## src/rtl/pll_lock_sequencer.sv

```systemverilog
// pll_lock_sequencer: PLL reset/lock bring-up with bounded retries, lock-loss recovery
// and glitch-safe dynamic phase stepping gated by a settle window.
module pll_lock_sequencer #(
  parameter int RST_CYCLES = 16,
  parameter int TIMEOUT_CYCLES = 27000,
  parameter int STABLE_CYCLES = 2700,
  parameter int SETTLE_CYCLES = 64,
  parameter int MAX_RETRY = 3,
  parameter logic [3:0] PSDA_DEFAULT = 4'b0100
) (
  input  logic       clk,
  input  logic       resetn,
  input  logic       pll_lock,
  output logic       pll_reset,
  output logic [3:0] pll_psda,
  input  logic       phase_req,
  input  logic [3:0] phase_val,
  output logic       phase_ack,
  output logic       sys_resetn,
  output logic       locked,
  output logic       fault,
  output logic [1:0] retry_count
);
  localparam int M1 = RST_CYCLES > TIMEOUT_CYCLES ? RST_CYCLES : TIMEOUT_CYCLES;
  localparam int M2 = M1 > STABLE_CYCLES ? M1 : STABLE_CYCLES;
  localparam int MAXC = M2 > SETTLE_CYCLES ? M2 : SETTLE_CYCLES;
  localparam int CW = $clog2(MAXC + 1);
  typedef enum logic [2:0] {RST_PLL, WAIT_LOCK, STABLE, RUN, SETTLE, FAULT} state_t;
  state_t state, nxt;
  logic [CW-1:0] cnt, cnt_nxt;
  logic [1:0] retry_nxt;
  logic [3:0] psda_nxt;
  logic armed, armed_nxt, ack_nxt, lock_meta, lock;
  always_ff @(posedge clk or negedge resetn)
    if (!resetn) begin
      lock_meta <= 1'b0;
      lock <= 1'b0;
    end else begin
      lock_meta <= pll_lock;
      lock <= lock_meta;
    end
  always_comb begin
    nxt = state;
    cnt_nxt = cnt + CW'(1);
    retry_nxt = retry_count;
    psda_nxt = pll_psda;
    armed_nxt = armed | ~phase_req;
    ack_nxt = 1'b0;
    case (state)
      RST_PLL:
        if (cnt == CW'(RST_CYCLES - 1)) begin
          nxt = WAIT_LOCK;
          cnt_nxt = '0;
        end
      WAIT_LOCK:
        if (lock) begin
          nxt = STABLE;
          cnt_nxt = '0;
        end else if (cnt == CW'(TIMEOUT_CYCLES - 1)) begin
          retry_nxt = retry_count + 2'd1;
          nxt = (retry_nxt == 2'(MAX_RETRY)) ? FAULT : RST_PLL;
          cnt_nxt = '0;
        end
      STABLE:
        if (!lock) begin
          nxt = WAIT_LOCK;
          cnt_nxt = '0;
        end else if (cnt == CW'(STABLE_CYCLES - 1)) begin
          nxt = RUN;
          cnt_nxt = '0;
          retry_nxt = 2'd0;
        end
      RUN: begin
        cnt_nxt = '0;
        if (!lock) nxt = RST_PLL;
        else if (phase_req && armed) begin
          nxt = SETTLE;
          psda_nxt = phase_val;
          armed_nxt = 1'b0;
        end
      end
      SETTLE:
        if (!lock) begin
          nxt = RST_PLL;
          cnt_nxt = '0;
        end else if (cnt == CW'(SETTLE_CYCLES - 1)) begin
          nxt = RUN;
          cnt_nxt = '0;
          ack_nxt = 1'b1;
        end
      FAULT: cnt_nxt = '0;
      default: begin
        nxt = RST_PLL;
        cnt_nxt = '0;
      end
    endcase
  end
  // Outputs are registered from the next state so they are glitch-free and track state exactly.
  always_ff @(posedge clk or negedge resetn)
    if (!resetn) begin
      state <= RST_PLL;
      cnt <= '0;
      retry_count <= 2'd0;
      pll_psda <= PSDA_DEFAULT;
      armed <= 1'b0;
      phase_ack <= 1'b0;
      pll_reset <= 1'b1;
      sys_resetn <= 1'b0;
      locked <= 1'b0;
      fault <= 1'b0;
    end else begin
      state <= nxt;
      cnt <= cnt_nxt;
      retry_count <= retry_nxt;
      pll_psda <= psda_nxt;
      armed <= armed_nxt;
      phase_ack <= ack_nxt;
      pll_reset <= (nxt == RST_PLL) || (nxt == FAULT);
      sys_resetn <= (nxt == RUN) || (nxt == SETTLE);
      locked <= (nxt == RUN);
      fault <= (nxt == FAULT);
    end
endmodule

```

## config.mk

```make
export PLATFORM = ihp-sg13g2
export DESIGN_NAME = pll_lock_sequencer
export DESIGN_NICKNAME = d
export VERILOG_FILES = /design/src/rtl/pll_lock_sequencer.sv
export SDC_FILE = /design/constraint.sdc
export NUM_CORES = 1
export LEC_CHECK = 0
export BUFFER_PORTS_ARGS = -buffer_cell sg13g2_buf_4
export CORE_MARGIN = 20
export CORE_UTILIZATION = 58
export CTS_CLUSTER_SIZE = 8
export DETAILED_ROUTE_END_ITERATION = 7
export HOLD_SLACK_MARGIN = 0.08
export PLACE_DENSITY_LB_ADDON = 0.12
export SETUP_SLACK_MARGIN = 0.05
export SLEW_MARGIN = 20
export SYNTH_ARGS = -nofsm -noshare
export SYNTH_HDL_FRONTEND = slang
export SYNTH_SLANG_ARGS = --single-unit
```

## constraint.sdc

```tcl
create_clock -name clk -period 1.2 [get_ports clk]
set_input_delay 0.06 -clock clk [delete_from_list [all_inputs] [get_ports clk]]
set_output_delay 0.06 -clock clk [all_outputs]
set_load 0.02 [all_outputs]
```

# Word-level counts from Yosys, hierarchy flattened
# Cells that the tools add are included.
dict set report word_totals {
  regBits 32
  in_bits 8
  out_inout_bits 11
  word_cells 71
}
dict set report op_classes {
  addsub 2
  eq_ne 17
  mux 30
  bitwise 2
  n_reduce_logical 8
}
# op n
set op_table {}
lappend op_table {{2-to-1 mux 15 bit} 7}
lappend op_table {{case mux 15 bit (4 select lines)} 1}
lappend op_table {{2-to-1 mux 3 bit} 10}
lappend op_table {{case mux 3 bit (6 select lines)} 1}
lappend op_table {{adder 15 x 1 -> 15 bit, second input constant} 1}
lappend op_table {{equality test 15 x 12 -> 1 bit, second input constant} 1}
lappend op_table {{equality test 15 bit, second input constant} 1}
lappend op_table {{equality test 15 x 4 -> 1 bit, second input constant} 1}
lappend op_table {{equality test 15 x 6 -> 1 bit, second input constant} 1}
lappend op_table {{equality test 3 bit, second input constant} 4}
lappend op_table {{equality test 3 x 2 -> 1 bit, second input constant} 3}
lappend op_table {{2-to-1 mux 2 bit} 4}
lappend op_table {{inequality test 2 bit, second input constant} 4}
lappend op_table {{logical NOT 3 bit} 2}
lappend op_table {{2-to-1 mux 1 bit} 6}
lappend op_table {{AND reduction 5 bit} 1}
lappend op_table {{case mux 2 bit (2 select lines)} 1}
lappend op_table {{equality test 3 x 1 -> 1 bit, second input constant} 1}
lappend op_table {{AND reduction 3 bit} 1}
lappend op_table {{adder 2 x 1 -> 2 bit, second input constant} 1}
lappend op_table {{equality test 2 bit, second input constant} 1}
lappend op_table {{logical OR 1 bit} 2}
lappend op_table {{nonzero test 2 bit} 1}
lappend op_table {{logical AND 1 bit} 1}
lappend op_table {{other kinds (2)} 2}

# Depth between registers and ports, before layout
# Gate-level depths: netlist of the first run.
dict set report depth {
  word_depth 8
  depth_mapped 7
  mapped_depth_nobuf 6
}

# Worst setup path after synthesis of the first run
# OpenSTA, ideal clock, no wires.
dict set report synth_timing {
  path_type {flip-flop to flip-flop}
  start {reg cnt[0]}
  end {reg cnt[14]}
  setup_ns 0.120
  t_arrival_ns 1.005
  required_time_ns 1.080
  slack_ns 0.075
  path_stages_with_launch 7
  n_path_buf 0
  synth_period_minus_slack_ns 1.125
  path_cell_list {dfrbpq_1 nand4_1 nor2_2 and4_2 nand4_1 xor2_1 nor2_2}
}
dict set report synth_via {
  elab_chain_len 4
  elab_cells_between_ends 13
  cone_classes {add/sub (1); eq/ne (4); mux (8)}
}
# element line_no
set synth_rtl {}
lappend synth_rtl {{start: declaration} 30} ;# logic [CW-1:0] cnt, cnt_nxt;
lappend synth_rtl {{start signal: assignment} 113} ;# cnt <= cnt_nxt;
lappend synth_rtl {{adder 15 x 1 -> 15 bit, or another cell as far along} 44} ;# cnt_nxt = cnt + CW'(1);
lappend synth_rtl {{2-to-1 mux 15 bit, on equally long branches} {86, 59, 68}}
lappend synth_rtl {{2-to-1 mux 15 bit, on equally long branches} {83, 56, 65}}
lappend synth_rtl {{case mux 15 bit (4 select lines) *} 49} ;# case (state)
lappend synth_rtl {{net cnt_nxt[14]} 30}
# Mark *: on every way through the listed nets, which the timed path passes. The rest lies on a longest branch.
# A chain may end at the register's enable or synchronous reset.

# Final worst setup path of the first run
dict set report layout_timing {
  start {reg cnt[12]}
  end {reg cnt[6]}
}
dict set report layout_via {
  elab_chain_len 4
  elab_cells_between_ends 12
  cone_classes {eq/ne (4); mux (8)}
}
# element line_no
set layout_rtl {}
lappend layout_rtl {{equality test 15 x 6 -> 1 bit, or another cell as far along} 86} ;# end else if (cnt == CW'(SETTLE_CYCLES - 1)) begin
lappend layout_rtl {{2-to-1 mux 15 bit, on equally long branches} {86, 59, 68}}
lappend layout_rtl {{2-to-1 mux 15 bit, on equally long branches} {83, 56, 65}}
lappend layout_rtl {{case mux 15 bit (4 select lines) *} 49}
lappend layout_rtl {{net cnt_nxt[6]} 30}
# Marked as above.

==> out/metrics.yaml, run 1 <==
cts:
  clockBufferDepth: 2
  clock-root-buffer: "buf_4"
  clkTransAtPathRegs_ns: 0.04
  h-tree-depth: 3
  cts_tree: "done"
  cts_made_buffers: 9
  worstSkewPairLatency_ns: 0.22
  cts_sinks: 32
critical_path:
  critical_path.cell_chain: "or2_2, nor4_2, buf_1, and2_1, nor4_2, buf_2, o21ai_1, nor2b_2"
  end_kind: "flip-flop"
  slowest_stage: "dfrbpq_2"
  path_class: "reg2reg"
  crit_path_frequent_cell: "nor4_2"
  reg2reg_depth: 8
  setup.worst_path.start_class: "flip-flop"
  required_ns: 1.30
  path_max_fanout: 5
  max_stage_delay_ns: 0.20
  cp.arrival_ns: 1.28
routing:
  wl_per_cell_um: 24.8
  topRoutingLayerUsed: "Metal5"
  routed_wl_um: 6470
  drc: 0
  ant_nets: 0
  drt-metal2-wl_um: 3260
  vias: 1703
  metal3_length_um: 2570
  drt_iter0_drc: 106
  metal4WireLength_um: 601
  avgViaCountPerCell: 6.52
  first_pass_iters: 4
synthesis:
  syn_area_per_cell_um2: 17.0
  yosys-top-cells-count: "32 x dfrbpq_1, 23 x nor2_1, 18 x nand2_1, 11 x a21oi_1, 11 x o21ai_1"
  synthTopCellsByArea: "dfrbpq_1 51%, nor2_1 5.4%, nand2_1 4.2%"
  yosysUniqueCellTypes: 31
  ys_seq_elements: 32
  ys_seq_area_frac: 0.510
  synth.cell_area_um2: 3080
  postSynthCellCount: 181
  synth.most_common_cell: "dfrbpq_1"
  synth_warnings: 1
  synth_top_area_cell: "dfrbpq_1"
  syn-num-nets: 189
  synth_top_area_frac: 0.510
  synth-main-ff-cell: "dfrbpq_1"
power:
  leakage_nw: 89.0
  p_per_area_nw_per_um2: 499
  max-vdd-ir-drop_mv: 4.34
layout:
  drive_gt1_frac: 0.303
  nFillCells: 175
  multi_input_area_um2: 1510
  syn2layout_area_growth_pct: 31.0
  diodes: 0
  final_nets: 271
  seq_area_um2: 1590
timing:
  rsz0062_at_grt: "true"
  hold_slack_ns: 0.203
  worst_slack_ns: 0.0193
  min_period_over_period: 0.984
  fanout_violations: 0
  drv_slew: 0
  skew_ns: 0.00644
  final.min_clock_period_ns: 1.18
  fmax_mhz: 847
  tightest_slew_ns: 0.259
  relSlewSlack: 0.897
  finalSetupViolCount: 0
  hold_viol: 0
global_routing:
  grt_max_degree: 9
  grt_pass1_vias: 1611
  grt_antenna_before_repair: 0
  grt-ovfl-total: 0
  grt.total_usage: 0.0703
  grt_pass1_wl_um: 9670
floorplan:
  die-area_um2: 12700
  ios: 19
  die_width_um: 113
  tapCellCount: 0
  rows: 18
  initial_core_util: 0.624
  core-area_um2: 4930
  dieHeight_um: 113
hold_path:
  hold_path_class: "reg2reg"
  worstHoldPathCells: 0
job:
  maxCapViolations: 0
placed_design:
  dp_slack_ns: -0.00818
  placement.io_buffers: 18
  gp_congestion: 0.476
  dp_hpwl_um: 4300
run_status:
  run_status: "finished, final reports clean"
## layer usage
layer,vias up,GRT usage
Metal1,811,-
Metal3,111,0.0997
Metal4,2,0.00347
Metal2,779,0.190
Metal5,-,0
## stage by stage
step	cells	total power, mW	setup TNS [ns]	util	area, um^2
2_1_floorplan	181	1.46	0	-	3080
6_report	261	2.01	0	0.817	4030
5_1_grt	261	2.07	-0.130	0.817	4030
4_1_cts	252	2.02	0	0.782	3860
3_3_place_gp	221	1.49	0	0.705	3470
3_5_place_dp	221	1.49	-0.00818	0.705	3470
## layout make-up
cell class,count,share of cell area
flip-flops and latches,32,0.395
inverters,8,0.0113
clock buffers,9,0.0324
multi-input cells,137,0.374
repair buffers,75,0.187
## worst max-delay path: cells and delay by family, from the launching register on
| kind | cells | cell delay [ns] |
|---|---|---|
| compound gates | 1 | 0.10 |
| buf+inv | 2 | 0.21 |
| flops | 1 | 0.20 |
| simple gates | 5 | 0.56 |
## timing repair
item,CTS,global route
gates resized for setup,11,30
setup buffers,15,11
hold buffers,7,0
endpoints found under the setup margin,9,19
endpoints found under the hold margin,9,0
pin swaps,10,19
## where the power goes
part           switching (mW)  total [mW]  internal [mW]
Combinational          0.0299      0.0622         0.0323
Sequential            0.00456        1.43           1.43
Clock                   0.243       0.517          0.274
## state kept, by name, summed over array words and instances, names as in the netlist
name / cells
pll_psda: 4
fault: 1
phase_ack: 1
state: 3
lock: 1
sys_resetn: 1
pll_reset: 1
armed: 1
lock_meta: 1
cnt: 15
retry_count: 2
locked: 1
## worst paths after layout
path | end | slack [ns] | from
worst max register to register | cnt[6] | 0.02 | cnt[12]
min in group asynchronous | locked | 0.41 | resetn
worst max-delay path | cnt[6] | 0.02 | cnt[12]
worst min-delay path | lock | 0.20 | lock_meta
worst min register to register | lock | 0.20 | lock_meta
max in group asynchronous | cnt[14] | 0.49 | resetn
## cells in the final DEF, fill, tap and decap left out
cell type,n
nand4_1,6
nand2_1,15
or4_1,1
nand2b_1,4
a221oi_1,1
nand3b_1,3
or2_1,1
xnor2_1,5
nand3_1,8
buf_2,8
dfrbpq_1,18
mux2_1,4
a21oi_2,4
nor2_1,17
nor3_1,3
and2_1,5
nor4_2,5
nor2b_1,1
a21oi_1,8
o21ai_1,11
and4_1,1
inv_1,7
or2_2,1
dfrbpq_2,14
inv_2,1
nor2b_2,3
nor3_2,3
and4_2,2
xor2_1,9
a21o_1,3
and3_1,2
nor2_2,8
nand2_2,3
buf_1,42
dlygate4sd3_1,7
buf_4,27
## logic make-up (layout without fill, tap and decap cells)
kind of cell / count (synthesis) / after routing / share of synthesized area
and+or+nand+nor: 92 / 92 / 0.283
DFF: 32 / 32 / 0.510
xor gates and xnor gates: 14 / 14 / 0.0661
AOI/OAI and AO/OA: 27 / 27 / 0.0867
muxes: 4 / 4 / 0.0236
buffers and inverters: 12 / 92 / 0.0313
Power figures use the tool's default switching activity.
==> inputs of run 2 (changes only) <==
--- a/config.mk
+++ b/config.mk
@@ -10,6 +10,7 @@
 export CORE_UTILIZATION = 58
 export CTS_CLUSTER_SIZE = 8
 export DETAILED_ROUTE_END_ITERATION = 7
+export GPL_TIMING_DRIVEN = 0
 export HOLD_SLACK_MARGIN = 0.08
 export PLACE_DENSITY_LB_ADDON = 0.12
 export SETUP_SLACK_MARGIN = 0.05
==> run 2 against run 1 <==
Against the previous run: the flow now finishes with violations (setup timing); design area down 1.0%; cell count down 4.2%; first-iteration DRC count up 30%; clock power about the same; die area unchanged; combinational power up 3%; register-to-register slack worse by 0.08 ns; critical endpoint is now retry_count[1]; count of clock-buffer cells in the layout unchanged; routed wire length down 7.2%; sequential cell count unchanged.
==> out/metrics.yaml, run 2 (same netlist as run 1, synthesis figures left out) <==
critical_path:
  setup.worst_path.start_class: "flip-flop"
  rrSetupSlack_ns: -0.06
  required_ns: 1.31
  path_max_fanout: 5
  critical_path.top_delay_family: "simple AND/OR/NAND/NOR gates"
  max_stage_delay_ns: 0.27
  slowest_stage: "nor3_1"
  path_buf_inv: 1
  end_kind: "flip-flop"
  path_class: "reg2reg"
  critical_path.cell_chain: "nand3_1, nor3_1, and2_1, nand3_1, mux2_1, inv_1"
  crit_path_frequent_cell: "nand3_1"
  cp.arrival_ns: 1.37
placed_design:
  dp_hpwl_um: 4170
  placement.io_buffers: 18
  placed_cells: 209
  dp_slack_ns: -0.113
  gp_congestion: 0.474
job:
  maxCapViolations: 0
floorplan:
  die-area_um2: 12700
  tapCellCount: 0
  die_width_um: 113
  core-area_um2: 4930
  ios: 19
  initial_core_util: 0.624
  dieHeight_um: 113
  rows: 18
global_routing:
  grt_antenna_before_repair: 0
  grt-ovfl-total: 0
  grt_max_degree: 9
  grt_pass1_wl_um: 9260
  grt.total_usage: 0.0674
  grt_pass1_vias: 1487
cts:
  clockBufferDepth: 2
  clock-root-buffer: "buf_4"
  h-tree-depth: 3
  cts_made_buffers: 9
  cts_tree: "done"
  worstSkewPairLatency_ns: 0.22
  cts_sinks: 32
  clkTransAtPathRegs_ns: 0.04
timing:
  fmax_mhz: 794
  finalSetupViolCount: 8
  fin_tns_setup_ns: -0.179
  worst_slack_ns: -0.0588
  skew_ns: 0.00707
  final.min_clock_period_ns: 1.26
  tightest_slew_ns: 0.271
  relSlewSlack: 0.892
  min_period_over_period: 1.05
  drv_slew: 0
  hold_viol: 0
  fanout_violations: 0
  rsz0062_at_grt: "true"
layout:
  final_common_cell: "buf_4"
  final_nets: 260
  drive_gt1_frac: 0.324
  most-common-layout-cells: "33 x buf_4, 25 x buf_1, 21 x nor2_1, 20 x dfrbpq_1, 13 x nand2_1"
  syn2layout_area_growth_pct: 29.7
  diodes: 0
  instances_no_fill: 250
  largest_reg_flops: 15
  reg_top3: "cnt (15), pll_psda (4), state (3)"
  regMostFlops: "cnt"
routing:
  vias: 1601
  ant_nets: 0
  drt_iter0_drc: 138
  routed_wl_um: 6000
  first_pass_iters: 4
  drc: 0
  wl_per_cell_um: 24.0
  avgViaCountPerCell: 6.40
power:
  finalPower_mw: 2.01
  leakage_nw: 90.5
  p_per_area_nw_per_um2: 504
  max-vdd-ir-drop_mv: 3.79
run_status:
  violations: "setup timing"
  run_status: "finished, violations left"
hold_path:
  hold_path_class: "reg2reg"
run 2: worst paths after layout:
kind                            from             end  cells past startpoint
max                           cnt[4]  retry_count[1]                      6
min                        lock_meta            lock                      0
max reg2reg                   cnt[4]  retry_count[1]                      6
min reg2reg                lock_meta            lock                      0
max in group asynchronous     resetn         cnt[13]                      4
min in group asynchronous     resetn        state[0]                      3
run 2: power breakdown:
group | total, mW | switching (mW) | internal [mW]
clock | 0.514 | 0.241 | 0.273
combinational | 0.0639 | 0.0311 | 0.0328
sequential | 1.43 | 0.00331 | 1.43
total | 2.01 | 0.275 | 1.73
run 2: per-stage QoR:
step	area, um^2	utilization	hold slack [ns]
floorplan	3080	-	0.0922
global placement	3340	0.677	0.152
detailed placement	3410	0.691	0.155
CTS	3830	0.777	0.202
global route	3990	0.809	0.203
finish	3990	0.809	0.202
run 2: repair_timing:
item / 4_1_cts / 5_1_grt
setup buffers: 14 / 13
gates resized for setup: 16 / 21
endpoints found under the setup margin: 22 / 25
pin swaps: 10 / 20
hold buffers: 6 / 0
endpoints found under the hold margin: 6 / 0
run 2: layer usage:
| metal | wire length (um) | vias to the layer above | track usage |
|---|---|---|---|
| Metal4 | 291 | 0 | 0.00154 |
| Metal2 | 3250 | 751 | 0.180 |
| Metal1 | - | 790 | - |
| Metal3 | 2460 | 60 | 0.0994 |
| Metal5 | 0 | - | 0 |
run 2: area by class of cell:
| class | instances | area (um^2) |
|---|---|---|
| buffer | 4 | 52.6 |
| fill | 180 | 943 |
| inverter | 8 | 45.4 |
| sequential | 32 | 1590 |
| multi-input combinational | 137 | 1500 |
| clock buffer | 9 | 131 |
| timing repair buffer | 60 | 671 |
==> inputs of run 3 (changes only) <==
--- a/config.mk
+++ b/config.mk
@@ -7,7 +7,7 @@
 export LEC_CHECK = 0
 export BUFFER_PORTS_ARGS = -buffer_cell sg13g2_buf_4
 export CORE_MARGIN = 20
-export CORE_UTILIZATION = 58
+export CORE_UTILIZATION = 60
 export CTS_CLUSTER_SIZE = 8
 export DETAILED_ROUTE_END_ITERATION = 7
 export GPL_TIMING_DRIVEN = 0
==> constraint.sdc (replaced) <==
create_clock -name clk -period 1.45 [get_ports clk]
set_input_delay 0.0725 -clock clk [delete_from_list [all_inputs] [get_ports clk]]
set_output_delay 0.0725 -clock clk [all_outputs]
set_load 0.02 [all_outputs]
==> run 3 against run 2 <==
Against the previous run: the run now ends clean; maximum frequency shrank 3.6%; combinational power shrank 23%; cell count down 10%; largest power group unchanged; highest routed layer is now Metal5.
==> out/metrics.yaml, run 3 (same netlist as run 1, synthesis figures left out) <==
timing:
  hold_viol: 0
  tightest_slew_ns: 0.330
  worst_slack_ns: 0.144
  min_period_over_period: 0.901
  rsz0062_at_grt: "false"
  fmax_mhz: 766
  finalSetupViolCount: 0
  drv_slew: 0
  fin_tns_setup_ns: 0
  skew_ns: 0.00768
  relSlewSlack: 0.868
  final.min_clock_period_ns: 1.31
  fanout_violations: 0
layout:
  most-common-layout-cells: "32 x dfrbpq_1, 30 x buf_4, 23 x nor2_1, 18 x nand2_1"
  regMostFlops: "cnt"
  design_area_um2: 3650
  largest_reg_flops: 15
  seq_area_um2: 1570
  drive_gt1_frac: 0.191
  final_common_cell: "dfrbpq_1"
  post-route-util: 0.756
  syn2layout_area_growth_pct: 18.8
  reg_top3: "cnt (15), pll_psda (4), state (3)"
  final_nets: 235
  nFillCells: 205
  multi_input_area_um2: 1420
  diodes: 0
floorplan:
  initial_core_util: 0.636
  core-area_um2: 4830
  tapCellCount: 0
  die-area_um2: 12500
  ios: 19
  rows: 18
  die_width_um: 112
  dieHeight_um: 112
cts:
  clkTransAtPathRegs_ns: 0.03
  cts_sinks: 32
  clockBufferDepth: 2
  h-tree-depth: 3
  cts_made_buffers: 9
  worstSkewPairLatency_ns: 0.21
  clock-root-buffer: "buf_4"
  cts_tree: "done"
routing:
  drt-metal2-wl_um: 2740
  drt_iter0_drc: 113
  vias: 1430
  wl_per_cell_um: 23.0
  metal4WireLength_um: 247
  ant_nets: 0
  avgViaCountPerCell: 6.36
  routed_wl_um: 5170
  first_pass_iters: 4
  drc: 0
  metal3_length_um: 2160
critical_path:
  max_stage_delay_ns: 0.20
  path_class: "reg2reg"
  crit_path_frequent_cell: "o21ai_1"
  setup.worst_path.start_class: "flip-flop"
  end_kind: "flip-flop"
  cp.arrival_ns: 1.38
  critical_path.cell_chain: "buf_4, buf_1, inv_1, o21ai_1, a21oi_1, o21ai_1, nand4_1"
  setup.worst_path.start: "state[0]"
  reg2reg_from: "state[0]"
  slowest_stage: "o21ai_1"
  required_ns: 1.52
  path_max_fanout: 8
  rrSetupSlack_ns: 0.14
hold_path:
  min-delay-start: "lock_meta"
  hold_path_class: "reg2reg"
power:
  max-vdd-ir-drop_mv: 3.32
  p_per_area_nw_per_um2: 450
  leakage_nw: 97.2
placed_design:
  gp_congestion: 0.489
  placed_cell_area_um2: 3410
  dp_hpwl_um: 4040
  dp_slack_ns: 0.183
  placement.io_buffers: 18
global_routing:
  grt_pass1_wl_um: 8400
  grt_pass1_vias: 1418
  grt_max_degree: 9
  grt.total_usage: 0.0610
  grt-ovfl-total: 0
  grt_antenna_before_repair: 0
run_status:
  run_status: "finished, final reports clean"
job:
  maxCapViolations: 0
==> run 3: changes by cell type in the layout (fill, tap and decap cells not counted), sizes merged <==
cell	change
buf	-25
==> run 3: worst max-delay path: cells and delay by family (launching register included) <==
kind                   cells  cell delay (ns)
AND/OR/NAND/NOR            1             0.15
AO/OA/AOI/OAI              3             0.42
flip-flops                 1             0.18
buffers and inverters      3             0.41
==> run 3: cell type report <==
type / instances / share of cell area
clock buffers: 9 / 0.0357
repair buffers: 35 / 0.121
multi-input cells: 137 / 0.388
inverters: 8 / 0.0119
flip-flops and latches: 32 / 0.429
plain buffers: 4 / 0.0144
==> run 3: per-layer routing <==
layer,part of all wire,vias up,GRT usage
Metal5,0.0039,-,0
Metal4,0.048,4,0
Metal3,0.42,58,0.0890
Metal2,0.53,632,0.165
Metal1,-,736,-
==> run 3: path summary, 6_finish.rpt <==
check                             to  depth (start not counted)
min in group asynchronous   state[2]                          3
max in group asynchronous    cnt[14]                          4
max                        pll_reset                          7
min reg2reg                     lock                          0
min                             lock                          0
max reg2reg                pll_reset                          7
==> run 3: per-stage QoR <==
| stage | std cells | hold WS, ns | power, mW |
|---|---|---|---|
| after floorplan | 181 | 0.105 | 1.21 |
| after global placement | 199 | 0.165 | 1.23 |
| after detailed placement | 209 | 0.165 | 1.23 |
| after CTS | 224 | 0.196 | 1.66 |
| after global routing | 225 | 0.197 | 1.69 |
| final | 225 | 0.196 | 1.65 |
==> run 3: report_power, final <==
group / switching (mW) / internal (mW) / total [mW]
logic: 0.0237 / 0.0252 / 0.0490
registers: 0.00315 / 1.18 / 1.18
clock network: 0.187 / 0.226 / 0.413
==> run 3: what timing repair did <==
item,4_1_cts,5_1_grt
resized for setup,0,1
hold buffers,6,0
setup buffers,0,1
hold endpoints to repair,6,0
endpoints found under the setup margin,0,2
